### src/rtl/matmul_result_drain_if.sv
// rtl/matmul_result_drain_if.sv - result element stream interface for matmul_result_drain
//
// Purpose: bundles the valid/ready element stream that leaves the drain block.
// Ports (signals):
//   m_valid  master->slave  beat valid
//   m_ready  slave->master  downstream accepts beat
//   m_data   master->slave  element value (DATA_W)
//   m_row    master->slave  row index of current beat (ROW_W)
//   m_col    master->slave  column index of current beat (COL_W)
//   m_last   master->slave  final element of the matrix
interface matmul_result_drain_if #(
  parameter int DATA_W = 32,
  parameter int ROW_W  = 1,
  parameter int COL_W  = 2
);
  logic              m_valid;
  logic              m_ready;
  logic [DATA_W-1:0] m_data;
  logic [ROW_W-1:0]  m_row;
  logic [COL_W-1:0]  m_col;
  logic              m_last;

  modport master (
    output m_valid, m_data, m_row, m_col, m_last,
    input  m_ready
  );

  modport slave (
    input  m_valid, m_data, m_row, m_col, m_last,
    output m_ready
  );
endinterface

### src/rtl/matmul_result_drain.sv
// rtl/matmul_result_drain.sv - captures a matmul result matrix and streams it out row-major
//
// Purpose: latches the packed LEFT_SIZE x RIGHT_SIZE result on the done_in pulse
// and drains one element per accepted beat over a valid/ready stream.
// Optional feature macro: MATMUL_DRAIN_OVERRUN_EN (adds sticky overrun output).
// Ports:
//   clk        in   clock, posedge
//   rst_n      in   asynchronous active-low reset
//   result_in  in   packed result, element (i,j) at [(i*RIGHT_SIZE+j)*DATA_W +: DATA_W]
//   done_in    in   one-cycle result-valid pulse
//   busy       out  high while a captured matrix is draining
//   overrun    out  sticky dropped-pulse flag (macro builds only)
//   m          master modport of matmul_result_drain_if (element stream)
module matmul_result_drain #(
  parameter int LEFT_SIZE  = 2,
  parameter int RIGHT_SIZE = 4,
  parameter int DATA_W     = 32
) (
  input  logic                                  clk,
  input  logic                                  rst_n,
  input  logic [LEFT_SIZE*RIGHT_SIZE*DATA_W-1:0] result_in,
  input  logic                                  done_in,
  output logic                                  busy,
`ifdef MATMUL_DRAIN_OVERRUN_EN
  output logic                                  overrun,
`endif
  matmul_result_drain_if.master                 m
);
  localparam int ROW_W = (LEFT_SIZE  > 1) ? $clog2(LEFT_SIZE)  : 1;
  localparam int COL_W = (RIGHT_SIZE > 1) ? $clog2(RIGHT_SIZE) : 1;
  localparam logic [ROW_W-1:0] ROW_MAX = ROW_W'(LEFT_SIZE - 1);
  localparam logic [COL_W-1:0] COL_MAX = COL_W'(RIGHT_SIZE - 1);

  typedef enum logic {S_IDLE, S_STREAM} state_t;

  state_t                                r_state;
  logic [LEFT_SIZE*RIGHT_SIZE*DATA_W-1:0] r_cap;
  logic [ROW_W-1:0]                      r_row;
  logic [COL_W-1:0]                      r_col;
  logic                                  r_valid;
  logic                                  r_busy;
`ifdef MATMUL_DRAIN_OVERRUN_EN
  logic                                  r_overrun;
`endif

  logic [DATA_W-1:0] w_elem [LEFT_SIZE][RIGHT_SIZE];
  logic              w_last;
  logic              w_xfer;
  logic              w_restart;

  for (genvar gi = 0; gi < LEFT_SIZE; gi++) begin : g_row
    for (genvar gj = 0; gj < RIGHT_SIZE; gj++) begin : g_col
      assign w_elem[gi][gj] = r_cap[(gi*RIGHT_SIZE+gj)*DATA_W +: DATA_W];
    end
  end

  assign w_last    = (r_row == ROW_MAX) && (r_col == COL_MAX);
  assign w_xfer    = r_valid && m.m_ready;
  // A done pulse coinciding with the final transfer starts the next matrix
  // without an idle cycle; any other done pulse while streaming is dropped.
  assign w_restart = w_xfer && w_last && done_in;

  // Data/index come straight from the capture register and counters, which
  // only move on a transfer, so they hold steady while m_ready is low.
  assign m.m_valid = r_valid;
  assign m.m_data  = w_elem[r_row][r_col];
  assign m.m_row   = r_row;
  assign m.m_col   = r_col;
  assign m.m_last  = w_last;
  assign busy      = r_busy;
`ifdef MATMUL_DRAIN_OVERRUN_EN
  assign overrun   = r_overrun;
`endif

  always_ff @(posedge clk or negedge rst_n) begin
    if (!rst_n) begin
      r_state   <= S_IDLE;
      r_cap     <= '0;
      r_row     <= '0;
      r_col     <= '0;
      r_valid   <= 1'b0;
      r_busy    <= 1'b0;
`ifdef MATMUL_DRAIN_OVERRUN_EN
      r_overrun <= 1'b0;
`endif
    end else begin
      case (r_state)
        S_IDLE: begin
          if (done_in) begin
            r_cap   <= result_in;
            r_row   <= '0;
            r_col   <= '0;
            r_valid <= 1'b1;
            r_busy  <= 1'b1;
            r_state <= S_STREAM;
          end
        end
        S_STREAM: begin
          if (w_xfer) begin
            if (w_last) begin
              r_row <= '0;
              r_col <= '0;
              if (done_in) begin
                r_cap <= result_in;
              end else begin
                r_valid <= 1'b0;
                r_busy  <= 1'b0;
                r_state <= S_IDLE;
              end
            end else if (r_col == COL_MAX) begin
              r_col <= '0;
              r_row <= r_row + ROW_W'(1);
            end else begin
              r_col <= r_col + COL_W'(1);
            end
          end
`ifdef MATMUL_DRAIN_OVERRUN_EN
          if (done_in && !w_restart) begin
            r_overrun <= 1'b1;
          end
`endif
        end
        default: r_state <= S_IDLE;
      endcase
    end
  end
endmodule

### src/flat_wrapper.sv
// flat-port wrapper written by rule: the top's interface ports become plain ports
module matmul_result_drain_flat 
#(
  parameter int LEFT_SIZE  = 2,
  parameter int RIGHT_SIZE = 4,
  parameter int DATA_W     = 32
)
  (clk, rst_n, result_in, done_in, busy, m_m_valid, m_m_data, m_m_row, m_m_col, m_m_last, m_m_ready);
  matmul_result_drain_if #(.DATA_W(DATA_W), .ROW_W(1), .COL_W(2)) m_i ();
  input  logic clk;
  input  logic rst_n;
  input  logic [LEFT_SIZE*RIGHT_SIZE*DATA_W-1:0] result_in;
  input  logic done_in;
  output logic busy;
  output wire logic [$bits(m_i.m_valid)-1:0] m_m_valid;
  output wire logic [$bits(m_i.m_data)-1:0] m_m_data;
  output wire logic [$bits(m_i.m_row)-1:0] m_m_row;
  output wire logic [$bits(m_i.m_col)-1:0] m_m_col;
  output wire logic [$bits(m_i.m_last)-1:0] m_m_last;
  input wire logic [$bits(m_i.m_ready)-1:0] m_m_ready;
  assign m_m_valid = m_i.m_valid;
  assign m_m_data = m_i.m_data;
  assign m_m_row = m_i.m_row;
  assign m_m_col = m_i.m_col;
  assign m_m_last = m_i.m_last;
  assign m_i.m_ready = m_m_ready;
  matmul_result_drain #(.LEFT_SIZE(LEFT_SIZE), .RIGHT_SIZE(RIGHT_SIZE), .DATA_W(DATA_W)) u_core (.clk(clk), .rst_n(rst_n), .result_in(result_in), .done_in(done_in), .busy(busy), .m(m_i));
endmodule
### config.mk
export PLATFORM = asap7
export DESIGN_NAME = matmul_result_drain_flat
export DESIGN_NICKNAME = d
export VERILOG_FILES = /design/src/rtl/matmul_result_drain_if.sv /design/src/rtl/matmul_result_drain.sv /design/src/flat_wrapper.sv
export SDC_FILE = /design/constraint.sdc
export NUM_CORES = 1
export LEC_CHECK = 0
export BUFFER_PORTS_ARGS = -buffer_cell BUFx4_ASAP7_75t_R
export CAP_MARGIN = 0
export CORE_ASPECT_RATIO = 1.25
export CORE_UTILIZATION = 30
export CORNER = TC
export CTS_CLUSTER_SIZE = 14
export DETAILED_ROUTE_END_ITERATION = 8
export REMOVE_ABC_BUFFERS = 1
export SYNTH_ARGS = -nofsm -noshare
export SYNTH_HDL_FRONTEND = slang
export SYNTH_SLANG_ARGS = --single-unit
### constraint.sdc
# times in ps, capacitances in fF
create_clock -name clk -period 345 [get_ports clk]
set_input_delay 69 -clock clk [delete_from_list [all_inputs] [get_ports clk]]
set_output_delay 69 -clock clk [all_outputs]
set_load 1 [all_outputs]
### asap7_excerpts/config.mk
# From asap7/config.mk (excerpt)
# A value set with ?= is a default, which the design's own settings replace.
export DONT_USE_CELLS          = *x1p*_ASAP7* *xp*_ASAP7*
export DONT_USE_CELLS          += SDF* ICG*
export PLACE_DENSITY ?= 0.60
export MIN_ROUTING_LAYER       ?= M2
export MIN_CLK_ROUTING_LAYER   ?= M4
export MAX_ROUTING_LAYER       ?= M7
### asap7_excerpts/tech.lef
# From asap7/lef/asap7_tech_1x_201209.lef (excerpt)
LAYER M2
  TYPE ROUTING ;
  DIRECTION HORIZONTAL ;
  WIDTH 0.018 ;
  PITCH 0.045 0.036 ;
END M2
LAYER M3
  TYPE ROUTING ;
  DIRECTION VERTICAL ;
  PITCH 0.036 ;
  WIDTH 0.018 ;
END M3
LAYER M4
  TYPE ROUTING ;
  DIRECTION HORIZONTAL ;
  PITCH 0.048 ;
  WIDTH 0.024 ;
END M4
LAYER M5
  TYPE ROUTING ;
  DIRECTION VERTICAL ;
  PITCH 0.048 ;
  WIDTH 0.024 ;
END M5
LAYER M6
  TYPE ROUTING ;
  DIRECTION HORIZONTAL ;
  PITCH 0.064 ;
  WIDTH 0.032 ;
END M6
LAYER M7
  TYPE ROUTING ;
  DIRECTION VERTICAL ;
  PITCH 0.064 ;
  WIDTH 0.032 ;
  TYPE ROUTING ;
  DIRECTION VERTICAL ;
END M7
# From asap7/lef/asap7sc7p5t_28_R_1x_220121a.lef (excerpt)
SITE asap7sc7p5t
  CLASS CORE ;
  SIZE 0.054 BY 0.270 ;
END asap7sc7p5t
### asap7_excerpts/setRC.tcl
# From asap7/setRC.tcl (excerpt)
# Resistance in kohm and capacitance in fF, per um of wire. Final timing uses extracted values instead.
set_layer_rc -layer M2 -resistance 4.62311E-02 -capacitance 1.84542E-01
set_layer_rc -layer M3 -resistance 3.63251E-02 -capacitance 1.53955E-01
set_layer_rc -layer M4 -resistance 2.03083E-02 -capacitance 1.89434E-01
set_layer_rc -layer M5 -resistance 1.93005E-02 -capacitance 1.71593E-01
set_layer_rc -layer M6 -resistance 1.18619E-02 -capacitance 1.76146E-01
set_layer_rc -layer M7 -resistance 1.25311E-02 -capacitance 1.47030E-01
set_wire_rc -signal -resistance 3.23151E-02 -capacitance 1.73323E-01
set_wire_rc -clock -resistance 5.13971E-02 -capacitance 1.44549E-01
### asap7_excerpts/cells.lib
/* Excerpt of the cell library that the flow read, with its values unchanged. It holds, for a
   selection of cell families, the type with the most instances after synthesis of the first run.
   Some cells of the worst setup path after layout of the first run are included. Some of that
   path's arcs have their delay table, with only the index points near the path's slews and loads.
   Where several tables fit an arc's edges, the slowest sets its delay; tables that set no delay on
   this path are left out. Further tables are examples, with their first few index points only. All
   files have the units and conditions of the first. Everything else is left out. */
/* asap7/lib/NLDM/asap7sc7p5t_AO_RVT_TT_nldm_211120.lib.gz */
library (asap7sc7p5t_AO_RVT_TT_nldm_211120) {
  delay_model : table_lookup;
  capacitive_load_unit (1,ff);
  leakage_power_unit : "1pW";
  time_unit : "1ps";
  voltage_unit : "1V";
  nom_temperature : 25;
  nom_voltage : 0.7;
  operating_conditions (PVT_0P7V_25C) {
    process : 1;
    temperature : 25;
    voltage : 0.7;
  }
  cell (AO22x2_ASAP7_75t_R) {
    area : 0.1458;
    leakage_power () {
      value : 189.949;
    }
    pin (Y) {
      direction : output;
      function : "(A1 * A2) + (B1 * B2)";
      max_capacitance : 92.16;
    }
    pin (A1) {
      direction : input;
      capacitance : 0.510194;
    }
    pin (A2) {
      direction : input;
      capacitance : 0.558678;
    }
    pin (B1) {
      direction : input;
      capacitance : 0.546109;
    }
    pin (B2) {
      direction : input;
      capacitance : 0.584891;
    }
  }
}
/* asap7/lib/NLDM/asap7sc7p5t_INVBUF_RVT_TT_nldm_220122.lib.gz */
library (asap7sc7p5t_INVBUF_RVT_TT_nldm_211120) {
  lu_table_template (delay_template_7x7_x1) {
    variable_1 : input_net_transition;
    variable_2 : total_output_net_capacitance;
  }
  cell (BUFx6f_ASAP7_75t_R) {
    area : 0.1458;
    pin (Y) {
      direction : output;
      function : "A";
      max_capacitance : 184.32;
      timing () {
        related_pin : "A";
        timing_sense : positive_unate;
        timing_type : combinational;
        cell_rise (delay_template_7x7_x1) {
          index_1 ("20, 40, 80");
          index_2 ("11.52, 23.04, 46.08");
          values ( \
            "26.3731, 34.3126, 49.7557", \
            "31.4782, 39.4574, 54.9336", \
            "38.4662, 46.4557, 61.9693" \
          );
        }
      }
    }
    pin (A) {
      direction : input;
      capacitance : 1.20287;
    }
  }
  cell (INVx1_ASAP7_75t_R) {
    area : 0.04374;
    leakage_power () {
      value : 51.1588;
    }
    pin (Y) {
      direction : output;
      function : "!A";
      max_capacitance : 46.08;
    }
    pin (A) {
      direction : input;
      capacitance : 0.619928;
    }
  }
}
/* asap7/lib/NLDM/asap7sc7p5t_OA_RVT_TT_nldm_211120.lib.gz */
library (asap7sc7p5t_OA_RVT_TT_nldm_211120) {
  lu_table_template (delay_template_7x7_x1) {
    variable_1 : input_net_transition;
    variable_2 : total_output_net_capacitance;
  }
  cell (OA211x2_ASAP7_75t_R) {
    area : 0.11664;
    pin (Y) {
      direction : output;
      function : "(A1 * B * C) + (A2 * B * C)";
      max_capacitance : 92.16;
      timing () {
        related_pin : "B";
        timing_sense : positive_unate;
        timing_type : combinational;
        when : "(A1 * A2 * C)";
        cell_fall (delay_template_7x7_x1) {
          index_1 ("10, 20, 40");
          index_2 ("1.44, 2.88");
          values ( \
            "36.8354, 40.8781", \
            "40.1358, 44.159", \
            "47.7278, 51.6978" \
          );
        }
      }
    }
    pin (A1) {
      direction : input;
      capacitance : 0.488092;
    }
    pin (A2) {
      direction : input;
      capacitance : 0.516908;
    }
    pin (B) {
      direction : input;
      capacitance : 0.393812;
    }
    pin (C) {
      direction : input;
      capacitance : 0.404454;
    }
  }
}
/* asap7/lib/NLDM/asap7sc7p5t_SEQ_RVT_TT_nldm_220123.lib */
library (asap7sc7p5t_SEQ_RVT_TT_nldm_220123) {
  lu_table_template (delay_template_7x7) {
    variable_1 : input_net_transition;
    variable_2 : total_output_net_capacitance;
  }
  power_lut_template (passive_power_template_7x1) {
    variable_1 : input_transition_time;
  }
  cell (DFFASRHQNx1_ASAP7_75t_R) {
    area : 0.37908;
    leakage_power () {
      value : 288.555;
    }
    pin (QN) {
      direction : output;
      function : "IQN";
      max_capacitance : 46.08;
      timing () {
        related_pin : "CLK";
        timing_sense : non_unate;
        timing_type : rising_edge;
        cell_rise (delay_template_7x7) {
          index_1 ("5, 10, 20");
          index_2 ("0.72, 1.44");
          values ( \
            "51.286, 56.4726", \
            "53.0107, 58.1956", \
            "56.3661, 61.5683" \
          );
        }
      }
    }
    pin (CLK) {
      direction : input;
      capacitance : 0.462899;
      internal_power () {
        when : "(!D * !RESETN * !SETN * !QN)";
        rise_power (passive_power_template_7x1) {
          index_1 ("5, 10, 20");
          values ( \
            "0.267014, 0.264108, 0.259228" \
          );
        }
      }
    }
    pin (D) {
      direction : input;
      capacitance : 0.561679;
    }
    pin (RESETN) {
      direction : input;
      capacitance : 0.73979;
    }
    pin (SETN) {
      direction : input;
      capacitance : 1.07945;
    }
    ff (IQN,IQNN) {
      clear : "!SETN";
      clocked_on : "CLK";
      next_state : "!D";
      preset : "!RESETN";
    }
  }
}
/* asap7/lib/NLDM/asap7sc7p5t_SIMPLE_RVT_TT_nldm_211120.lib.gz */
library (asap7sc7p5t_SIMPLE_RVT_TT_nldm_211120) {
  lu_table_template (delay_template_7x7_x1) {
    variable_1 : input_net_transition;
    variable_2 : total_output_net_capacitance;
  }
  cell (NAND2x2_ASAP7_75t_R) {
    area : 0.1458;
    pin (Y) {
      direction : output;
      function : "(!A) + (!B)";
      max_capacitance : 92.16;
      timing () {
        related_pin : "A";
        timing_sense : negative_unate;
        timing_type : combinational;
        cell_fall (delay_template_7x7_x1) {
          index_1 ("10, 20, 40");
          index_2 ("1.44, 2.88");
          values ( \
            "8.75903, 10.8969", \
            "10.524, 13.0343", \
            "13.0704, 16.1821" \
          );
        }
      }
    }
    pin (A) {
      direction : input;
      capacitance : 1.92205;
    }
    pin (B) {
      direction : input;
      capacitance : 2.03952;
    }
  }
}
# Word level (Yosys, flattened, before mapping)
# Cells that the tools add are included.
dict set report totals {
  regBits 261
  input_bits 260
  out_inout_bits 38
}
dict set report op_classes {
  addsub 2
  n_lt_le_gt_ge 2
  eq_ne 6
  mux 29
  bitwise 3
  n_reduce_logical 6
}
# cell n
set op_table {}
lappend op_table {{256-bit two-way mux} 3}
lappend op_table {{256-bit case mux with 2 select lines} 1}
lappend op_table {{128-bit two-way mux} 3}
lappend op_table {{32-bit binary-select mux with 2-bit select} 1}
lappend op_table {{32-bit two-way mux} 2}
lappend op_table {{1-bit two-way mux} 11}
lappend op_table {{2-bit two-way mux} 4}
lappend op_table {{2-bit inequality test, second input constant} 4}
lappend op_table {{1-bit case mux with 2 select lines} 3}
lappend op_table {{2-bit case mux with 2 select lines} 1}
lappend op_table {{2-bit AND reduction} 2}
lappend op_table {{4-bit AND reduction} 1}
lappend op_table {{3-bit >= comparator, second input constant} 1}
lappend op_table {{3-bit inequality test, second input constant} 1}
lappend op_table {{2-bit NOT with 3-bit output} 1}
lappend op_table {{3-bit AND reduction} 1}
lappend op_table {{2-bit by 1-bit adder with 2-bit output, second input constant} 1}
lappend op_table {{2-bit == test, second input constant} 1}
lappend op_table {{2-bit >= comparator, second input constant} 1}
lappend op_table {{1-bit logical AND} 2}
lappend op_table {{1-bit NOT with 2-bit output} 1}
lappend op_table {{1-bit adder, second input constant} 1}
lappend op_table {{1-bit NOT} 1}

# Depth between registers and ports, before layout
# Gate-level depths: netlist of the first run.
dict set report depth {
  ltp_word 7
  depth_mapped 7
}

# Worst setup path after synthesis of the first run
# No wires, ideal clock.
dict set report synth_timing {
  path_type {reg-to-output}
  from {reg u_core.r_row (netlist: u_core.m.m_row)}
  to {out m_m_data[10]}
  t_arrival_ps 231.4
  required_time_ps 276.0
  path_slack_ps 44.6
  stages_incl_launch_ff 7
  path_buffers 3
  path_cell_list {DFFASRHQNx1 -> BUFx3 -> BUFx2 -> BUFx2 -> NAND2x1 -> OA211x2 -> OR4x1}
}
dict set report synth_between {
  elab_chain_cells 7
}
# element line
set synth_lines {}
lappend synth_lines {{start: declaration} matmul_result_drain.sv:38} ;# logic [ROW_W-1:0] r_row;
lappend synth_lines {{start signal: assignment} matmul_result_drain.sv:112} ;# r_row <= r_row + ROW_W'(1);
lappend synth_lines {{1-bit NOT with 2-bit output (implied by the code)} matmul_result_drain.sv:66} ;# assign m.m_data = w_elem[r_row][r_col];
lappend synth_lines {{128-bit two-way mux (implied by the code) (3 in series)} matmul_result_drain.sv:66}
lappend synth_lines {{32-bit binary-select mux with 2-bit select} matmul_result_drain.sv:66}
lappend synth_lines {{32-bit two-way mux (implied by the code) (2 in series)} matmul_result_drain.sv:66}
lappend synth_lines {{end: declaration} flat_wrapper.sv:16} ;# output wire logic [$bits(m_i.m_data)-1:0] m_m_data;
# Every way passes these cells. The select of a mux whose other input is x is not followed.

# Final worst setup path of the first run
dict set report layout_timing {
  from {reg u_core.r_row (netlist: u_core.m.m_row)}
  to {out m_m_data[0]}
}
# The elaborated chain is that of the path after synthesis.

# The excerpt's cells in the synthesized netlist of the first run
# cell_type n total_area_um2
set synth_cells_by_type {}
lappend synth_cells_by_type {DFFASRHQNx1 261 98.940}
lappend synth_cells_by_type {AO22x2 240 34.992}
lappend synth_cells_by_type {INVx1 137 5.992}
lappend synth_cells_by_type {OA211x2 128 14.930}
lappend synth_cells_by_type {NAND2x2 1 0.146}
lappend synth_cells_by_type {{types not in the excerpt (14)} 583 50.811}
lappend synth_cells_by_type {{all cells} 1350 205.811}

# Cell delays on the worst setup path of the routed design of the first run
# With extracted wires. A load is pins plus wire; the timer also models wire resistance, so a delay can differ from the table's value at that load.
dict set report layout_path_start {
  path_type {reg-to-output}
  launch_clk_at_ps 91.7
}
# cell_type arc edge_in_out wire_delay_in_ps input_slew_ps output_load_fF cell_delay_ps t_out_ps
set layout_arcs {}
lappend layout_arcs {DFFASRHQNx1 CLK->QN rise->rise 0.0 13.3 1.23 57.8 149.5}
lappend layout_arcs {BUFx6f A->Y rise->rise 0.1 24.0 15.11 28.8 178.3}
lappend layout_arcs {BUFx12f A->Y rise->rise 1.1 28.7 20.18 22.6 202.0}
lappend layout_arcs {BUFx12f A->Y rise->rise 15.0 51.7 10.26 28.8 245.8}
lappend layout_arcs {NAND2x2 A->Y rise->fall 1.0 15.0 0.46 8.1 254.8}
lappend layout_arcs {OA211x2 B->Y fall->fall 0.0 11.9 0.79 35.6 290.5}
lappend layout_arcs {OR4x1 D->Y fall->fall 0.1 13.3 1.61 43.0 333.6}
lappend layout_arcs {BUFx4f A->Y fall->fall 0.3 20.7 1.27 21.5 355.3}
dict set report layout_capture {
  t_arrival_ps 355.5
  required_time_ps 276.0
  path_slack_ps -79.5
}

==> results of run 1 <==
sequential cells by signal, indices dropped and copies added (netlist names):
signal,cells
u_core.r_cap,256
u_core.m.m_col,2
u_core.m.m_row,1
u_core.m.m_valid,1
u_core.r_state,1
repair_timing:
item / 4_1_cts / 5_1_grt
setup buffers: 7 / 6
hold endpoints to repair: 196 / 21
pin swaps: 41 / 50
hold buffers: 137 / 21
resized for setup: 110 / 76
gates cloned: 22 / 14
setup endpoints to repair: 33 / 231
where the power goes:
group          total, mW  leakage [nW]  internal (mW)  switching (mW)
clock              0.766          11.1          0.426           0.340
combinational       2.96           167           1.80            1.16
sequential          1.81          44.9           1.52           0.285
final cells by class:
class                   instances  area, sq um
flip-flops and latches        261         98.9
multi-input cells             825         92.4
well taps                     216         6.30
clock inverters                 1       0.0875
repair buffers                578         63.3
inverters                     137         6.08
tie cells                     261         11.4
clock buffers                  23         6.94
fillers                      3176          396
cells by family (layout without fill, tap and decap cells):
logic type	after synthesis	after routing	synth area share
buffers and inverters	263	739	0.0757
AO/OA/AOI/OAI	388	388	0.254
other	1	261	0.000213
flip-flops	261	261	0.481
AND/OR/NAND/NOR	435	435	0.188
XOR/XNOR	2	2	0.00156
worst max-delay path: stages, from the launching register on:
cell and delay (ps):
DFFASRHQNx1 58, BUFx6f 29, BUFx12f 23, BUFx12f 29
NAND2x2 8, OA211x2 36, OR4x1 43, BUFx4f 21
through the flow:
step / hold WS, ps / worst slack, ps / power, mW / TNS [ps]
6_report: 2.87 / -79.5 / 5.53 / -2340
5_1_grt: 0.0141 / -94.7 / 5.73 / -2879
4_1_cts: 0.0397 / -82.8 / 5.47 / -2477
3_5_place_dp: 78.7 / 5.95 / 4.36 / 0
3_3_place_gp: 78.4 / 7.31 / 4.34 / 0
2_1_floorplan: 47.8 / -2051 / 3.46 / -552292
cells in the final DEF, fill, tap and decap left out, drive strengths merged:
cell type and count:
XNOR2 2, DFFASRHQN 261, INV 138, AO21 5
OR3 2, OA211 128, BUF 601, OR2 1
NAND2 130, TIEHI 261, OR4 34, NOR2 131
AND2 131, AND3 6, AO22 254, AO32 1
worst paths after layout:
path                                         from                end  slack, ps  depth (start not counted)
worst max register to register  u_core.m.m_col[0]  u_core.r_cap[186]          4                          8
worst max-delay path               u_core.m.m_row        m_m_data[0]        -79                          7
worst min register to register  u_core.r_cap[118]  u_core.r_cap[118]         79                          2
max in group asynchronous                   rst_n  u_core.r_cap[105]        203                          3
min in group clk                   result_in[127]  u_core.r_cap[127]          5                          2
worst min-delay path                        rst_n  u_core.r_cap[131]          3                          2
layer usage:
layer,vias up,part of all wire,GRT usage
M1,5843,-,-
M2,9316,0.38,0.208
M3,958,0.50,0.188
M4,196,0.083,0.0188
M5,2,0.033,0.0210
M6,2,0,0
M7,-,0.00065,0.000493
==> results.yml, run 1 <==
outcome:
  status: "complete, but fails checks"
  violations: "setup timing"
global_routing:
  grt_start_max_net_pins: 92
  grt_pass1_vias: 15400
  overflow: 0
  grt_usage: 0.0897
  grt_pass1_wl_mm: 8.93
yosys:
  yosysMostFrequentCell: "DFFASRHQNx1"
  syn_avg_cell_area_sq_um: 0.152
  synth_top_cells_by_area: "DFFASRHQNx1 48%, AO22x2 17%, OA211x2 7.3%"
  yosysTopAreaCellShare: 0.481
  ys.flop_type: "DFFASRHQNx1"
  ys_ff_latch: 261
  synthCells: 1350
  synth_top_area_cell: "DFFASRHQNx1"
  ys_warn_count: 1
  ys_seq_area_frac: 0.481
  ys_async_sr_fraction: 1.00
  synth_cell_types: 19
  syn_area_sq_um: 206
  yosys-top-cells-count: "261 x DFFASRHQNx1, 240 x AO22x2, 137 x INVx1"
place:
  dp_hpwl_mm: 3.89
  port_buffers: 297
  place_congestion: 0.566
  placed_area_sq_um: 253
  post-place-cells: 2071
clocking:
  cts_buffers: 22
  max-clock-path-buffers: 3
  root_buffer: "BUFx8"
  clk_latency_ps: 92
  clkSinkCount: 261
  path_clk_slew_ps: 13
  cts_tree: "done"
  cts-htree-levels: 1
floorplanning:
  die_y_um: 31.3
  die_w_um: 25.4
  core_sq_um: 682
  io_pins: 298
  die_area_sq_um: 795
  start_util: 0.302
  rows: 108
route:
  drtPass1Iterations: 4
  vias: 16300
  m4WireLength_um: 512
  ant_nets: 0
  drt_iter0_markers: 306
  drt-vias-per-instance: 7.09
  wl_per_cell_um: 2.69
  drc: 0
  wl_m2_mm: 2.37
  wl_mm: 6.20
  m3WireLength_mm: 3.10
timing:
  setup_ws_ps: -79.5
  period_share: 1.23
  rsz0062_at_grt: "yes"
  relSlewSlack: 0.499
  setup_viol: 32
  finalHoldViolCount: 0
  fin_skew_ps: 9.85
  min_period_ps: 424
  finalMaxSlewViolations: 0
  clock.fmax_ghz: 2.36
  worst_slew_pin_slew_ps: 160
final_layout:
  insertedDiodeCount: 0
  synthToLayoutAreaGrowth_pct: 38.7
  fin_area_sq_um: 285
  drive_above_1_share: 0.540
  fin_nets: 2346
  final_util: 0.419
  finalNonFillerCells: 2302
setup_path:
  arrival_ps: 355
  required_ps: 276
  endpoint_kind: "output pin"
  crit_path_max_fanout: 8
  worst_setup_path_start_kind: "flip-flop"
  critPathKind: "flip-flop to output pin"
power_and_ir_drop:
  p_per_area_nw_per_um2: 19400
  leakage_nw: 223
  ir_drop_uv: 4550
min_path:
  hold_path_class: "input port to async pin"
flow_run:
  drv_cap: 0
(Power assumes the default switching activity.)
==> run 2, diff against run 1 <==
Settings changed: ABC_AREA set to 1.
==> run 2 against run 1 <==
Compared with the run above: the run still ends with setup timing unresolved; global-route usage decreased by 1.3 points; utilization decreased by 4.2 points; synthesized area grew 28%; die area rose by 26%; largest cell class is now multi-input combinational cells; worst setup slack better by 12 ps; sequential power shrank 73%; via count increased by 10%; register-to-register slack improved by 10 ps.
==> results.yml, run 2 <==
setup_path:
  reg2reg_slack_ps: 14
  reg2regPathDepth: 9
  reg2reg_to: "u_core.r_cap[84]"
  required_ps: 276
  arrival_ps: 343
  r2r-start: "u_core.m.m_row"
  worst_setup_path_start_kind: "flip-flop"
  endpoint_kind: "output pin"
  crit_path_max_fanout: 17
  critPathKind: "flip-flop to output pin"
yosys:
  ys_ff_latch: 261
  synth_cell_types: 21
  synthCells: 1858
  ys_async_sr_fraction: 1.00
  synth_top_area_cell: "DFFASRHQNx1"
  syn_area_sq_um: 263
  synth_top_cells_by_area: "DFFASRHQNx1 38%, NAND3x1 16%, OAI21x1 14%"
  ys_seq_area_frac: 0.376
  yosys-top-cells-count: "353 x NAND2x1, 321 x OAI21x1, 262 x INVx1"
  yosysTopAreaCellShare: 0.376
  ys.flop_type: "DFFASRHQNx1"
  ys_warn_count: 1
  yosysMostFrequentCell: "NAND2x1"
  syn_avg_cell_area_sq_um: 0.142
place:
  place_congestion: 0.543
  dp_hpwl_mm: 4.51
  port_buffers: 297
  pre_cts_ws_ps: 9.28
outcome:
  violations: "setup timing"
  status: "complete, but fails checks"
timing:
  min_period_ps: 412
  worst_slew_pin_slew_ps: 155
  relSlewSlack: 0.515
  setup_ws_ps: -67.1
  finalHoldViolCount: 0
  clock.fmax_ghz: 2.43
  tns_ps: -1906
  fin_skew_ps: 7.84
  setup_viol: 32
  rsz0062_at_grt: "yes"
  finalMaxSlewViolations: 0
  period_share: 1.19
route:
  drtPass1Iterations: 4
  drt_iter0_markers: 344
  drc: 0
  wl_m2_mm: 2.48
  vias: 18000
  wl_per_cell_um: 2.40
  ant_nets: 0
  m3WireLength_mm: 3.38
  m4WireLength_um: 466
  drt-vias-per-instance: 6.62
  wl_mm: 6.52
power_and_ir_drop:
  swShare: 0.313
  leakage_nw: 280
  p_per_area_nw_per_um2: 4380
  pwr-share-comb: 0.137
  p_sw_uw: 451
  sequentialPowerShare: 0.336
  clkPwrFrac: 0.527
  ir_drop_uv: 3280
  internal_power_uw: 989
final_layout:
  final_cell_mix: "345 x NAND2x1, 321 x OAI21x1, 277 x BUFx4"
  fin_nets: 2673
  drive_above_1_share: 0.237
  largest_reg_flops: 256
  final_util: 0.377
  synthToLayoutAreaGrowth_pct: 24.9
  final_common_cell: "NAND2x1"
  fill_cells: 4033
  insertedDiodeCount: 0
  largest-register: "u_core.r_cap"
min_path:
  hold_depth: 3
  hold_end: "u_core.r_cap[56]"
  min_from: "result_in[56]"
  hold_path_class: "input port to flip-flop"
floorplanning:
  io_pins: 298
  die_area_sq_um: 1000
  die_w_um: 28.5
  start_util: 0.302
  die_y_um: 35.1
  rows: 122
  core_sq_um: 872
global_routing:
  grt_start_max_net_pins: 51
  grt_pass1_vias: 17200
  overflow: 0
  grt_pass1_wl_mm: 9.75
  grt_usage: 0.0769
clocking:
  path_clk_slew_ps: 13
  cts_buffers: 22
  cts_tree: "done"
  max-clock-path-buffers: 3
  clkSinkCount: 261
  clk_latency_ps: 91
  cts-htree-levels: 1
  root_buffer: "BUFx8"
flow_run:
  drv_cap: 0
-- run 2: metrics by stage --
| step | area, sq um | std cells | hold slack [ps] | power [mW] |
|---|---|---|---|---|
| after floorplan | 261 | 1955 | 47.8 | 0.535 |
| after global placement | 312 | 2650 | 67.1 | 0.689 |
| after detailed placement | 312 | 2650 | 67.2 | 0.690 |
| after CTS | 326 | 2708 | 0.0338 | 1.45 |
| after global routing | 329 | 2719 | 1.25 | 1.49 |
| final | 329 | 2719 | 7.24 | 1.44 |
-- run 2: power by group through the flow --
stage | clock network, mW | registers (mW) | logic, mW
after floorplan | 0 | 0.495 | 0.0404
after global placement | 0 | 0.495 | 0.194
after detailed placement | 0 | 0.495 | 0.195
after CTS | 0.773 | 0.484 | 0.198
after global routing | 0.800 | 0.483 | 0.207
final | 0.759 | 0.484 | 0.198
-- run 2: layout make-up --
| class | instances | area [sq um] | area share |
|---|---|---|---|
| tap | 306 | 8.92 | 0.0272 |
| inverter | 263 | 11.8 | 0.0360 |
| sequential | 261 | 98.9 | 0.301 |
| timing repair inverter | 1 | 0.0583 | 0.000177 |
| clock inverter | 1 | 0.0875 | 0.000266 |
| timing repair buffer | 433 | 49.2 | 0.150 |
| clock buffer | 23 | 6.94 | 0.0211 |
| multi-input combinational | 1170 | 141 | 0.430 |
| tie | 261 | 11.4 | 0.0347 |
-- run 2: repair_timing --
item	CTS	global route
resized for setup	93	38
hold endpoints to repair	61	0
endpoints found under the setup margin	35	99
setup buffers	9	7
pin swaps	23	34
gates cloned	11	4
hold buffers	14	0
-- run 2: worst max-delay path, cell delays in order, from the launching register on --
cell	delay, ps
DFFASRHQNx1	63
BUFx6f	29
INVx8	16
BUFx12f	24
NAND2x2	18
AND3x1	28
OAI21x1	11
NAND2x1	16
BUFx4	25
-- run 2: how the worst max path moves through the flow --
stage	startpoint	endpoint	cells past startpoint	slack, ps
after detailed placement	u_core.m.m_row	m_m_data[15]	7	9
after floorplan	u_core.m.m_row	u_core.r_cap[0]	5	-2171
after global routing	u_core.m.m_row	m_m_data[28]	8	-82
after global placement	u_core.m.m_row	m_m_data[23]	7	9
final	u_core.m.m_row	m_m_data[28]	8	-67
after CTS	u_core.m.m_row	m_m_data[11]	7	-66
-- run 2: logic make-up after synthesis --
family / count (synthesis) / synth area share
compound gates: 426 / 0.210
buf+inv: 426 / 0.0947
flops: 261 / 0.376
other cells: 1 / 0.000166
simple gates: 744 / 0.319
-- run 2: layer usage --
layer / up-vias / share of wire / track usage
M1: 6805 / - / -
M4: 202 / 0.071 / 0.0151
M5: 2 / 0.030 / 0.0148
M3: 853 / 0.52 / 0.165
M2: 10100 / 0.38 / 0.178
M7: - / 0 / 0
M6: 2 / 0 / 0
